==> src/rtl/fetch_instr_queue.sv <==
// fetch_instr_queue: instruction FIFO between fetch and decode.
//   Buffers {instr, pc} pairs from fetch and hands them to decode in order
//   under a valid/ready handshake. Back-pressures fetch with stall_o when full;
//   flush_i discards every queued entry and the one presented in that cycle.
//
// Ports:
//   clk_i, rstn_i          clock, synchronous active-low reset
//   valid_i/instr_i/pc_i   fetch side: instruction presented this cycle
//   stall_o                queue full; derived from registered state only
//   flush_i                drop all queued and incoming instructions
//   valid_o/instr_o/pc_o   decode side: head entry (data zero when empty)
//   ready_i                decode accepts the head this cycle
//   level_o                occupancy, 0..DEPTH
//
// Parameter DEPTH must be a power of two and >= 2 (pointers wrap naturally).
//
// Optional feature macro: YARC_IQ_BYPASS_EN
//   When defined, an instruction arriving at an empty queue is shown on the
//   decode outputs in the same cycle; if decode accepts it, it is never written.
//   When undefined, there is no combinational path from fetch to decode.

module fetch_instr_queue #(
   parameter int unsigned DEPTH = 4
) (
   input  logic                     clk_i,
   input  logic                     rstn_i,
   input  logic                     valid_i,
   input  logic [31:0]              instr_i,
   input  logic [31:0]              pc_i,
   output logic                     stall_o,
   input  logic                     flush_i,
   output logic                     valid_o,
   output logic [31:0]              instr_o,
   output logic [31:0]              pc_o,
   input  logic                     ready_i,
   output logic [$clog2(DEPTH):0]   level_o
);

   localparam int unsigned PTR_W = $clog2(DEPTH);
   localparam int unsigned CNT_W = PTR_W + 1;

   logic [31:0]      instr_mem_q [DEPTH];
   logic [31:0]      pc_mem_q    [DEPTH];

   logic [PTR_W-1:0] wr_ptr_q, wr_ptr_d;
   logic [PTR_W-1:0] rd_ptr_q, rd_ptr_d;
   logic [CNT_W-1:0] count_q,  count_d;

   logic             empty_c;
   logic             bypass_c;
   logic             push_c;
   logic             pop_c;

   // Handshake decode, output mux and next-state computation
   always_comb begin
      stall_o  = (count_q == CNT_W'(DEPTH));
      empty_c  = (count_q == '0);
      bypass_c = 1'b0;
`ifdef YARC_IQ_BYPASS_EN
      bypass_c = empty_c && valid_i && !flush_i;
`endif

      valid_o = !empty_c || bypass_c;
      instr_o = '0;
      pc_o    = '0;
      if (!empty_c) begin
         instr_o = instr_mem_q[rd_ptr_q];
         pc_o    = pc_mem_q[rd_ptr_q];
      end else if (bypass_c) begin
         instr_o = instr_i;
         pc_o    = pc_i;
      end

      // A bypassed entry accepted by decode skips storage entirely
      push_c = valid_i && !stall_o && !flush_i && !(bypass_c && ready_i);
      pop_c  = !empty_c && ready_i && !flush_i;

      wr_ptr_d = wr_ptr_q;
      rd_ptr_d = rd_ptr_q;
      count_d  = count_q;

      if (flush_i) begin
         wr_ptr_d = '0;
         rd_ptr_d = '0;
         count_d  = '0;
      end else begin
         if (push_c) wr_ptr_d = wr_ptr_q + PTR_W'(1);
         if (pop_c)  rd_ptr_d = rd_ptr_q + PTR_W'(1);
         case ({push_c, pop_c})
            2'b10:   count_d = count_q + CNT_W'(1);
            2'b01:   count_d = count_q - CNT_W'(1);
            default: count_d = count_q;
         endcase
      end
   end

   assign level_o = count_q;

   // Control state; reset takes priority over flush and push/pop
   always_ff @(posedge clk_i) begin
      if (!rstn_i) begin
         wr_ptr_q <= '0;
         rd_ptr_q <= '0;
         count_q  <= '0;
      end else begin
         wr_ptr_q <= wr_ptr_d;
         rd_ptr_q <= rd_ptr_d;
         count_q  <= count_d;
      end
   end

   // Entry storage, intentionally not reset
   always_ff @(posedge clk_i) begin
      if (rstn_i && push_c) begin
         instr_mem_q[wr_ptr_q] <= instr_i;
         pc_mem_q[wr_ptr_q]    <= pc_i;
      end
   end

   // Fetch must not present an instruction while stalled; such an entry is lost
   always_ff @(posedge clk_i) begin
      if (rstn_i) begin
         assert (!(valid_i && stall_o))
            else $warning("fetch_instr_queue: valid_i asserted while stall_o high, entry dropped");
      end
   end

endmodule

==> config.mk <==
export PLATFORM = ihp-sg13g2
export DESIGN_NAME = fetch_instr_queue
export DESIGN_NICKNAME = d
export VERILOG_FILES = /design/src/rtl/fetch_instr_queue.sv
export SDC_FILE = /design/constraint.sdc
export NUM_CORES = 1
export LEC_CHECK = 0
export BUFFER_PORTS_ARGS = -buffer_cell sg13g2_buf_2
export CAP_MARGIN = 0
export CORE_MARGIN = 20
export CORE_UTILIZATION = 40
export CTS_CLUSTER_SIZE = 4
export DETAILED_ROUTE_END_ITERATION = 10
export PLACE_DENSITY = 0.59
export SLEW_MARGIN = 20
export SYNTH_ARGS = -nofsm -noshare
export SYNTH_HDL_FRONTEND = slang
export SYNTH_SLANG_ARGS = --single-unit
==> constraint.sdc <==
create_clock -name clk_i -period 1.21 [get_ports clk_i]
set_clock_uncertainty 0.05 [all_clocks]
set_input_delay 0.0605 -clock clk_i [delete_from_list [all_inputs] [get_ports clk_i]]
set_output_delay 0.0605 -clock clk_i [all_outputs]
set_load 0.01 [all_outputs]
==> out/qor.csv, run 1 <==
stage,metric,value,unit
critical_path,WP data arrival,1.66,ns
sta,Slew Limit Headroom,0.925,
critical_path,CP Capture Type,flop,
logic_synthesis,cell count after synthesis,754,
critical_path,"delay-heaviest family, CP",buffers and inverters,
layout,"leading cell type in the layout, fill and taps excluded",tiehi,
critical_path,critical-path cell with the highest stage delay,nor4_2,
global_routing,largest net degree at the start of global routing,17,
clock_network,CTS tree,built,
sta,RSZ-0062 raised after global routing,yes,
sta,final hold viol count,0,
placement,PortBufs,137,
pwr,sequential power share,0.442,
critical_path,Critical Path Start Type,flop,
die,Core ar.,54300,sq um
sta,max-fanout violation count,1,
global_routing,vias in the first global route,8452,
layout,# diodes,0,
pwr,Peak supply drop,0.00859,V
detailed_routing,post-route ant nets,0,
pwr,sw frac,0.156,
pwr,Logic pwr share,0.057,
clock_network,clk slew on worst S/H paths,0.02,ns
clock_network,clk buf depth,3,
pwr,Pleak,1710,nW
outcome,outcome,finished with violations,
critical_path,internal reg-to-reg setup slack,-0.22,ns
critical_path,CP Data Required Time,1.44,ns
detailed_routing,final WL,40500,um
sta,worst setup margin,-0.219,ns
global_routing,first-pass GRT wire length,61900,um
die,Die ar.,76300,sq um
sta,Final period util,1.18,
sta,Final Critical Period,1.43,ns
flow_run,max cap viols,0,
critical_path,CP max FO,7,
outcome,failing checks,"fanout limit, setup timing",
pwr,Pint,0.0260,W
global_routing,GR Overflow Total,0,
die,die width,276,um
sta,final setup vio count,316,
logic_synthesis,synthesized cell area,22300,sq um
sta,Final Max Tran Viols,0,
critical_path,cell repeated most along the worst path,buf_8,
hold_path,hold crit path type,input pin to flop,
detailed_routing,routed length per instance,29.1,um
detailed_routing,Metal4 routed WL,69,um
logic_synthesis,Synth cell types,31,
critical_path,"Cell Chain, Critical Path","buf_1, buf_8, nand2b_1, o21ai_1, nor4_2, buf_2, buf_8, buf_8, mux2_1",
die,die height,276,um
placement,routability cong.,0.499,
critical_path,critical path class,flop to flop,
pwr,sw power,0.00480,W
die,Cell Rows,61,
logic_synthesis,synthesized flop and latch total,265,
layout,most frequent cells in the layout,"tiehi, dfrbpq_1, mux2_1",
global_routing,GRT Total Usage,0.0696,
layout,area growth from synthesis to layout,46.5,%
sta,fmax,0.700,GHz
die,Initial Utilization,0.411,
pwr,clock share of power,0.501,
pwr,total power,0.0308,W
detailed_routing,TritonRoute pass-1 iters,4,
pwr,Cell Pwr Density,942,nW/um^2
detailed_routing,initial drt markers,188,
logic_synthesis,"Seq/Total Area, Yosys",0.582,
detailed_routing,DRC Markers,0,
die,num tapcells,0,
layout,Final nets,1448,
logic_synthesis,cell taking the most area after synthesis,dfrbpq_1,
clock_network,CTS sink cnt,265,
placement,detailed placement HPWL,28500,um
logic_synthesis,share of the synthesized area in the top cell type,0.582,
critical_path,CP bufs+invs,5,
critical_path,Crit path largest cell delay,0.21,ns
clock_network,htree depth,4,
die,total I/O pin count,138,
layout,fraction of layout cells with a size suffix above 1,0.249,
logic_synthesis,number of synthesis warnings,1,
detailed_routing,Via density,5.31,
sta,Worst Tran Pin Value,0.189,ns
logic_synthesis,largest cells by area after synthesis,"dfrbpq_1, mux2_1, mux4_1",
clock_network,CTS root buffer,buf_8,
detailed_routing,Metal3 WL post-DR,18200,um
clock_network,"Clk Latency, worst-skew pair",0.39,ns
detailed_routing,via count,7393,
sta,TNS Setup,-36.27,ns
logic_synthesis,Syn Area/Cell,29.6,sq um
global_routing,initial antenna violation count,0,
detailed_routing,Metal2 WL,22300,um
clock_network,total CTS buffers,84,
## synthesized netlist by cell type
cell type    n
nand3b_1     2
nor4_1       2
a221oi_1     1
nand2_1      3
and3_1       1
a21o_1       1
xor2_1       2
mux4_1      64
nor2b_2      1
buf_2        9
buf_4        2
nand3_1      1
nor4_2       2
a21oi_1      3
nor3_1       1
a21oi_2      1
xnor2_1      1
nor2_1       6
nand2b_1     5
tiehi        1
inv_1        4
buf_16      12
dfrbpq_1   265
o21ai_1      4
or3_1        1
and2_1      66
buf_1       16
nand4_1      2
mux2_1     256
buf_8       17
nor2b_1      2
## repair_timing
action | 4_1_cts | 5_1_grt
endpoints found under the setup margin | 204 | 300
hold endpoints to repair | 264 | 0
hold buffers | 68 | 0
setup buffers | 18 | 15
pin swaps | 5 | 3
gates resized for setup | 100 | 31
## flip-flops by register name, summed over array words and instances, names as in the netlist, named ones only
| register | cells |
|---|---|
| level_o | 3 |
| pc_mem_q | 128 |
| instr_mem_q | 128 |
| wr_ptr_q | 2 |
| rd_ptr_q | 2 |
## power groups by stage
stage	sequential (W)	combinational, W	clock (W)
after floorplan	0.0136	0.00117	0
after global placement	0.0137	0.00151	0
final	0.0136	0.00175	0.0154
after CTS	0.0136	0.00175	0.0156
after global routing	0.0137	0.00191	0.0160
after detailed placement	0.0137	0.00152	0
## worst paths after layout
| check | start | end | cells after the start |
|---|---|---|---|
| hold / removal | instr_i[23] | instr_mem_q[1][23]$_DFFE_PP_ | 3 |
| hold reg to reg | instr_mem_q[2][20]$_DFFE_PP_ | instr_mem_q[2][20]$_DFFE_PP_ | 1 |
| setup reg to reg | level_o[0]$_SDFFE_PP0P_ | instr_mem_q[1][19]$_DFFE_PP_ | 9 |
| setup / recovery | level_o[0]$_SDFFE_PP0P_ | instr_mem_q[1][19]$_DFFE_PP_ | 9 |
## logic make-up after synthesis
family | Yosys count | share of synthesized area
AOI/OAI and AO/OA | 10 | 0.00472
xor gates and xnor gates | 3 | 0.00195
buffers and inverters | 60 | 0.0535
DFF | 265 | 0.582
muxes | 320 | 0.317
other | 1 | 0.000325
and+or+nand+nor | 95 | 0.0402
## through the flow
stage,util,area [sq um],instances,hold slack (ns),setup slack (ns)
finish,0.602,32700,1392,0.198,-0.219
CTS,0.594,32300,1380,0.140,-0.230
floorplan,-,24200,1018,0.140,0.0463
global placement,0.472,25600,1195,0.229,-0.0846
detailed placement,0.472,25600,1195,0.229,-0.0659
global route,0.602,32700,1392,0.150,-0.303
## layer usage
metal / share of wire / GRT usage
Metal4: 0.0017 / 0
Metal5: 0 / 0
Metal2: 0.55 / 0.168
Metal3: 0.45 / 0.116
## layout make-up
cell class,instances,area (sq um)
Fill cell,2512,21700
Timing Repair Buffer,331,5230
Tie cell,265,1920
Clock inverter,2,12.7
Multi-Input combinational cell,428,8130
Sequential cell,265,13000
Inverter,4,21.8
Clock buffer,97,4380
## tightest hold or removal path, cell delays in order
cell	delay, ns
dlygate4sd3_1	0.34
buf_2	0.09
mux2_1	0.09
No activity file was read; power rests on OpenSTA's default activity.
==> inputs of run 2 (changes only) <==
--- a/config.mk
+++ b/config.mk
@@ -7,3 +7,2 @@
 export LEC_CHECK = 0
-export BUFFER_PORTS_ARGS = -buffer_cell sg13g2_buf_2
 export CAP_MARGIN = 0
@@ -13,3 +12,5 @@
 export DETAILED_ROUTE_END_ITERATION = 10
-export PLACE_DENSITY = 0.59
+export DONT_BUFFER_PORTS = 1
+export PLACE_DENSITY = 0.56
+export SETUP_SLACK_MARGIN = 0.2
 export SLEW_MARGIN = 20
--- a/constraint.sdc
+++ b/constraint.sdc
@@ -4,2 +4,2 @@
 set_output_delay 0.0605 -clock clk_i [all_outputs]
-set_load 0.01 [all_outputs]
+set_load 0.1 [all_outputs]
==> out/qor.csv, run 2 (same netlist as run 1, synthesis figures left out) <==
stage,metric,value,unit
sta,final setup vio count,321,
detailed_routing,final WL,41200,um
placement,routability cong.,0.496,
detailed_routing,Metal4 routed WL,487,um
global_routing,first-pass GRT wire length,62200,um
clock_network,CTS root buffer,buf_8,
sta,Final Max Tran Viols,0,
hold_path,hold crit path type,input pin to flop,
critical_path,"delay-heaviest family, CP",buffers and inverters,
die,Initial Utilization,0.411,
clock_network,clk slew on worst S/H paths,0.02,ns
global_routing,busiest grt layer,Metal2,
global_routing,GRT Metal2 Usage,0.171,
die,num tapcells,0,
layout,number of fill cells,2259,
hold_path,Hold Path End,pc_mem_q[1][21]$_DFFE_PP_,
placement,PortBufs,0,
hold_path,min-delay src,valid_i,
sta,WHS,0.0251,ns
sta,TNS Setup,-31.69,ns
pwr,Cell Pwr Density,878,nW/um^2
hold_path,hold path depth,4,
critical_path,"Cell Chain, Critical Path","buf_8, buf_4, mux4_1, and2_2, buf_16",
detailed_routing,via count,7287,
global_routing,GR Overflow Total,0,
critical_path,CP bufs+invs,3,
critical_path,critical path class,flop to primary output,
global_routing,initial antenna violation count,1,
detailed_routing,initial drt markers,283,
flow_run,max cap viols,0,
outcome,outcome,finished with violations,
die,total I/O pin count,138,
detailed_routing,TritonRoute pass-1 iters,4,
global_routing,Metal4 usage,0.000617,
critical_path,r2r startpoint,level_o[2]$_SDFFE_PP0P_,
sta,RSZ-0062 raised after global routing,yes,
pwr,Pleak,1640,nW
detailed_routing,routed length per instance,30.5,um
clock_network,"Clk Latency, worst-skew pair",0.39,ns
layout,"leading cell type in the layout, fill and taps excluded",tiehi,
placement,detailed placement HPWL,28600,um
global_routing,largest net degree at the start of global routing,17,
pwr,Peak supply drop,0.0186,V
global_routing,Metal3 Use GR,0.115,
die,Core ar.,54300,sq um
layout,# diodes,0,
clock_network,CTS tree,built,
global_routing,vias in the first global route,8295,
global_routing,GRT Total Usage,0.0703,
sta,worst setup margin,-0.178,ns
die,Die ar.,76300,sq um
detailed_routing,post-route ant nets,0,
die,die height,276,um
sta,Final Critical Period,1.39,ns
sta,Worst Tran Pin Value,0.254,ns
layout,Final nets,1398,
clock_network,clk buf depth,3,
sta,final hold viol count,0,
layout,fraction of layout cells with a size suffix above 1,0.269,
critical_path,Reg2Reg Depth,8,
detailed_routing,DRC Markers,0,
critical_path,critical-path cell with the highest stage delay,mux4_1,
sta,fmax,0.721,GHz
critical_path,reg2reg end,instr_mem_q[3][14]$_DFFE_PP_,
clock_network,total CTS buffers,84,
die,die width,276,um
critical_path,Crit path largest cell delay,0.24,ns
critical_path,Critical Path Start Type,flop,
clock_network,htree depth,4,
layout,most frequent cells in the layout,"tiehi, dfrbpq_1, mux2_1",
critical_path,CP Capture Type,primary output,
detailed_routing,Metal3 WL post-DR,18000,um
layout,final core occ,0.655,
die,Cell Rows,61,
sta,Final period util,1.15,
sta,Slew Limit Headroom,0.899,
clock_network,CTS sink cnt,265,
placement,pre-CTS setup slack,-0.0665,ns
detailed_routing,Metal2 WL,22700,um
outcome,failing checks,"fanout limit, setup timing",
critical_path,WP data arrival,1.28,ns
detailed_routing,Via density,5.41,
critical_path,CP Data Required Time,1.10,ns
sta,max-fanout violation count,1,
critical_path,CP max FO,8,
critical_path,internal reg-to-reg setup slack,-0.14,ns
layout,area growth from synthesis to layout,59.6,%
[run 2: per-layer routing]
layer,vias up,part of all wire
Metal1,3967,-
Metal2,3265,0.55
Metal3,55,0.44
Metal4,0,0.012
Metal5,-,0
[run 2: power breakdown]
part	switching [W]	internal (W)
clock	0.00391	0.0116
sequential	0.000360	0.0133
combinational	0.000754	0.00137
[run 2: through the flow]
step	instance area, sq um	total power, W	std cells
final	35600	0.0312	1348
after global routing	35600	0.0320	1348
after CTS	34600	0.0313	1327
after detailed placement	27300	0.0155	1127
after global placement	27300	0.0154	1127
after floorplan	24800	0.0150	1018
[run 2: layout make-up]
| class | instances | area [sq um] | area share |
|---|---|---|---|
| Inverter | 4 | 21.8 | 0.000612 |
| Timing Repair Buffer | 281 | 7970 | 0.224 |
| Multi-Input combinational cell | 428 | 8260 | 0.232 |
| Clock buffer | 103 | 4420 | 0.124 |
| Clock inverter | 2 | 12.7 | 0.000357 |
| Tie cell | 265 | 1920 | 0.0540 |
| Sequential cell | 265 | 13000 | 0.365 |
[run 2: tightest hold or removal path, stage by stage]
cell and delay [ns]:
o21ai_1 0.06, nor4_2 0.06, buf_8 0.12, mux2_1 0.10
[run 2: timing repair]
item | CTS | global route
endpoints found under the setup margin | 327 | 334
hold buffers | 69 | 1
setup buffers | 26 | 19
resized for setup | 141 | 73
endpoints found under the hold margin | 265 | 3
pin swaps | 6 | 7
[run 2: how the worst max path moves through the flow]
stage	to	slack (ns)	from	depth (start not counted)
after floorplan	instr_mem_q[1][0]$_DFFE_PP_	-0.11	level_o[0]$_SDFFE_PP0P_	7
after global placement	instr_mem_q[2][25]$_DFFE_PP_	-0.05	level_o[1]$_SDFFE_PP0P_	6
after detailed placement	instr_mem_q[2][28]$_DFFE_PP_	-0.07	level_o[1]$_SDFFE_PP0P_	6
after CTS	pc_o[26]	-0.22	flop	5
after global routing	instr_o[6]	-0.28	level_o[2]$_SDFFE_PP0P_	6
final	pc_o[22]	-0.18	flop	5
==> inputs of run 3 (changes only) <==
- PLACE_DENSITY: 0.56 -> 0.58
==> out/qor.csv, run 3 (same netlist as run 1, synthesis figures left out) <==
stage,metric,value,unit
outcome,outcome,finished with violations,
outcome,failing checks,"hold timing, fanout limit, setup timing",
detailed_routing,final WL,41300,um
detailed_routing,Via density,5.42,
pwr,sw power,0.00502,W
detailed_routing,via count,7280,
detailed_routing,post-route ant nets,0,
detailed_routing,DRC Markers,0,
pwr,clock share of power,0.495,
die,Die ar.,76300,sq um
critical_path,WP data arrival,1.31,ns
clock_network,"Clk Latency, worst-skew pair",0.39,ns
sta,Worst Tran Pin Value,0.257,ns
sta,Final period util,1.18,
clock_network,htree depth,4,
placement,PortBufs,0,
global_routing,GR Overflow Total,0,
clock_network,CTS root buffer,buf_8,
clock_network,clk buf depth,3,
pwr,Peak supply drop,0.00813,V
pwr,total power,0.0313,W
sta,Slew Limit Headroom,0.897,
critical_path,"Cell Chain, Critical Path","buf_8, buf_8, mux4_1, and2_2, buf_16",
detailed_routing,Metal4 routed WL,331,um
sta,final setup vio count,320,
critical_path,Critical Path Start Type,flop,
layout,most frequent cells in the layout,"tiehi, dfrbpq_1, mux2_1",
critical_path,Crit path largest cell delay,0.25,ns
flow_run,max cap viols,0,
detailed_routing,Metal3 WL post-DR,18200,um
hold_path,hold crit path type,input pin to flop,
critical_path,cell repeated most along the worst path,buf_8,
critical_path,CP Data Required Time,1.10,ns
die,num tapcells,0,
sta,worst setup margin,-0.214,ns
global_routing,first-pass GRT wire length,63000,um
pwr,Pleak,1640,nW
die,Core ar.,54300,sq um
pwr,sequential power share,0.436,
global_routing,GRT Total Usage,0.0707,
die,Cell Rows,61,
detailed_routing,TritonRoute pass-1 iters,4,
layout,fraction of layout cells with a size suffix above 1,0.268,
critical_path,critical path class,flop to primary output,
sta,WHS,-0.190,ns
clock_network,CTS sink cnt,265,
layout,"leading cell type in the layout, fill and taps excluded",tiehi,
global_routing,vias in the first global route,8495,
pwr,sw frac,0.161,
die,die height,276,um
critical_path,CP Capture Type,primary output,
layout,number of fill cells,2178,
pwr,Pint,0.0262,W
sta,Final Max Tran Viols,0,
sta,final hold viol count,7,
detailed_routing,routed length per instance,30.8,um
sta,max-fanout violation count,1,
placement,detailed placement HPWL,28200,um
clock_network,total CTS buffers,84,
pwr,Cell Pwr Density,871,nW/um^2
clock_network,clk slew on worst S/H paths,0.02,ns
critical_path,CP max FO,8,
clock_network,CTS tree,built,
layout,area growth from synthesis to layout,60.8,%
die,die width,276,um
detailed_routing,initial drt markers,223,
critical_path,critical-path cell with the highest stage delay,mux4_1,
pwr,Logic pwr share,0.069,
layout,Final nets,1393,
sta,RSZ-0062 raised after global routing,yes,
global_routing,largest net degree at the start of global routing,17,
die,Initial Utilization,0.411,
global_routing,initial antenna violation count,0,
layout,# diodes,0,
detailed_routing,Metal2 WL,22800,um
placement,routability cong.,0.501,
sta,Final Critical Period,1.42,ns
clock_network,hold_buf cts,68,
sta,TNS Setup,-43.56,ns
die,total I/O pin count,138,
sta,fmax,0.702,GHz
[run 3: final timing paths]
check	start	end	slack, ns	depth (start not counted)
worst max-delay path	flop	pc_o[27]	-0.21	5
worst max register to register	level_o[1]$_SDFFE_PP0P_	pc_mem_q[3][13]$_DFFE_PP_	-0.18	11
worst min register to register	instr_mem_q[2][8]$_DFFE_PP_	instr_mem_q[2][8]$_DFFE_PP_	0.26	1
worst min-delay path	rstn_i	level_o[0]$_SDFFE_PP0P_	-0.19	2
[run 3: per-stage QoR]
step	util	cells	setup WS, ns	instance area (sq um)
after floorplan	-	1018	-0.113	24800
after global placement	0.507	1121	-0.121	27600
after detailed placement	0.507	1121	-0.114	27600
after CTS	0.644	1324	-0.268	35000
after global routing	0.660	1342	-0.341	35900
final	0.660	1342	-0.214	35900
[run 3: timing repair]
item                                    4_1_cts  5_1_grt
cloned                                        0        0
endpoints found under the setup margin      329      332
gates resized for setup                     127       55
setup buffers                                31       17
endpoints found under the hold margin       265        7
pin swaps                                     6        5
[run 3: cell type report]
cell class              instances  area, sq um  share of cell area
multi-input cells             428         8270               0.230
tie cells                     265         1920              0.0536
clock buffers                 102         4410               0.123
repair buffers                276         8250               0.230
inverters                       4         23.6            0.000657
clock inverters                 2         12.7            0.000354
flip-flops and latches        265        13000               0.362
[run 3: power groups by stage]
stage / sequential [W] / combinational [W] / clock [W]
after floorplan: 0.0136 / 0.00140 / 0
after CTS: 0.0136 / 0.00210 / 0.0156
final: 0.0136 / 0.00216 / 0.0155
after global routing: 0.0137 / 0.00231 / 0.0160
after global placement: 0.0137 / 0.00176 / 0
after detailed placement: 0.0137 / 0.00177 / 0
[run 3: routing by layer]
layer | track usage | share of wire | up-vias
Metal3 | 0.116 | 0.44 | 55
Metal5 | 0 | 0 | -
Metal4 | 0.000168 | 0.0080 | 0
Metal1 | - | - | 3974
Metal2 | 0.172 | 0.55 | 3251
[run 3: critical path: cells and delay by family, from the launching register on]
family                 cells  cell delay, ns
flip-flops                 1            0.22
multiplexers               1            0.25
buffers and inverters      3            0.32
AND/OR/NAND/NOR            1            0.12
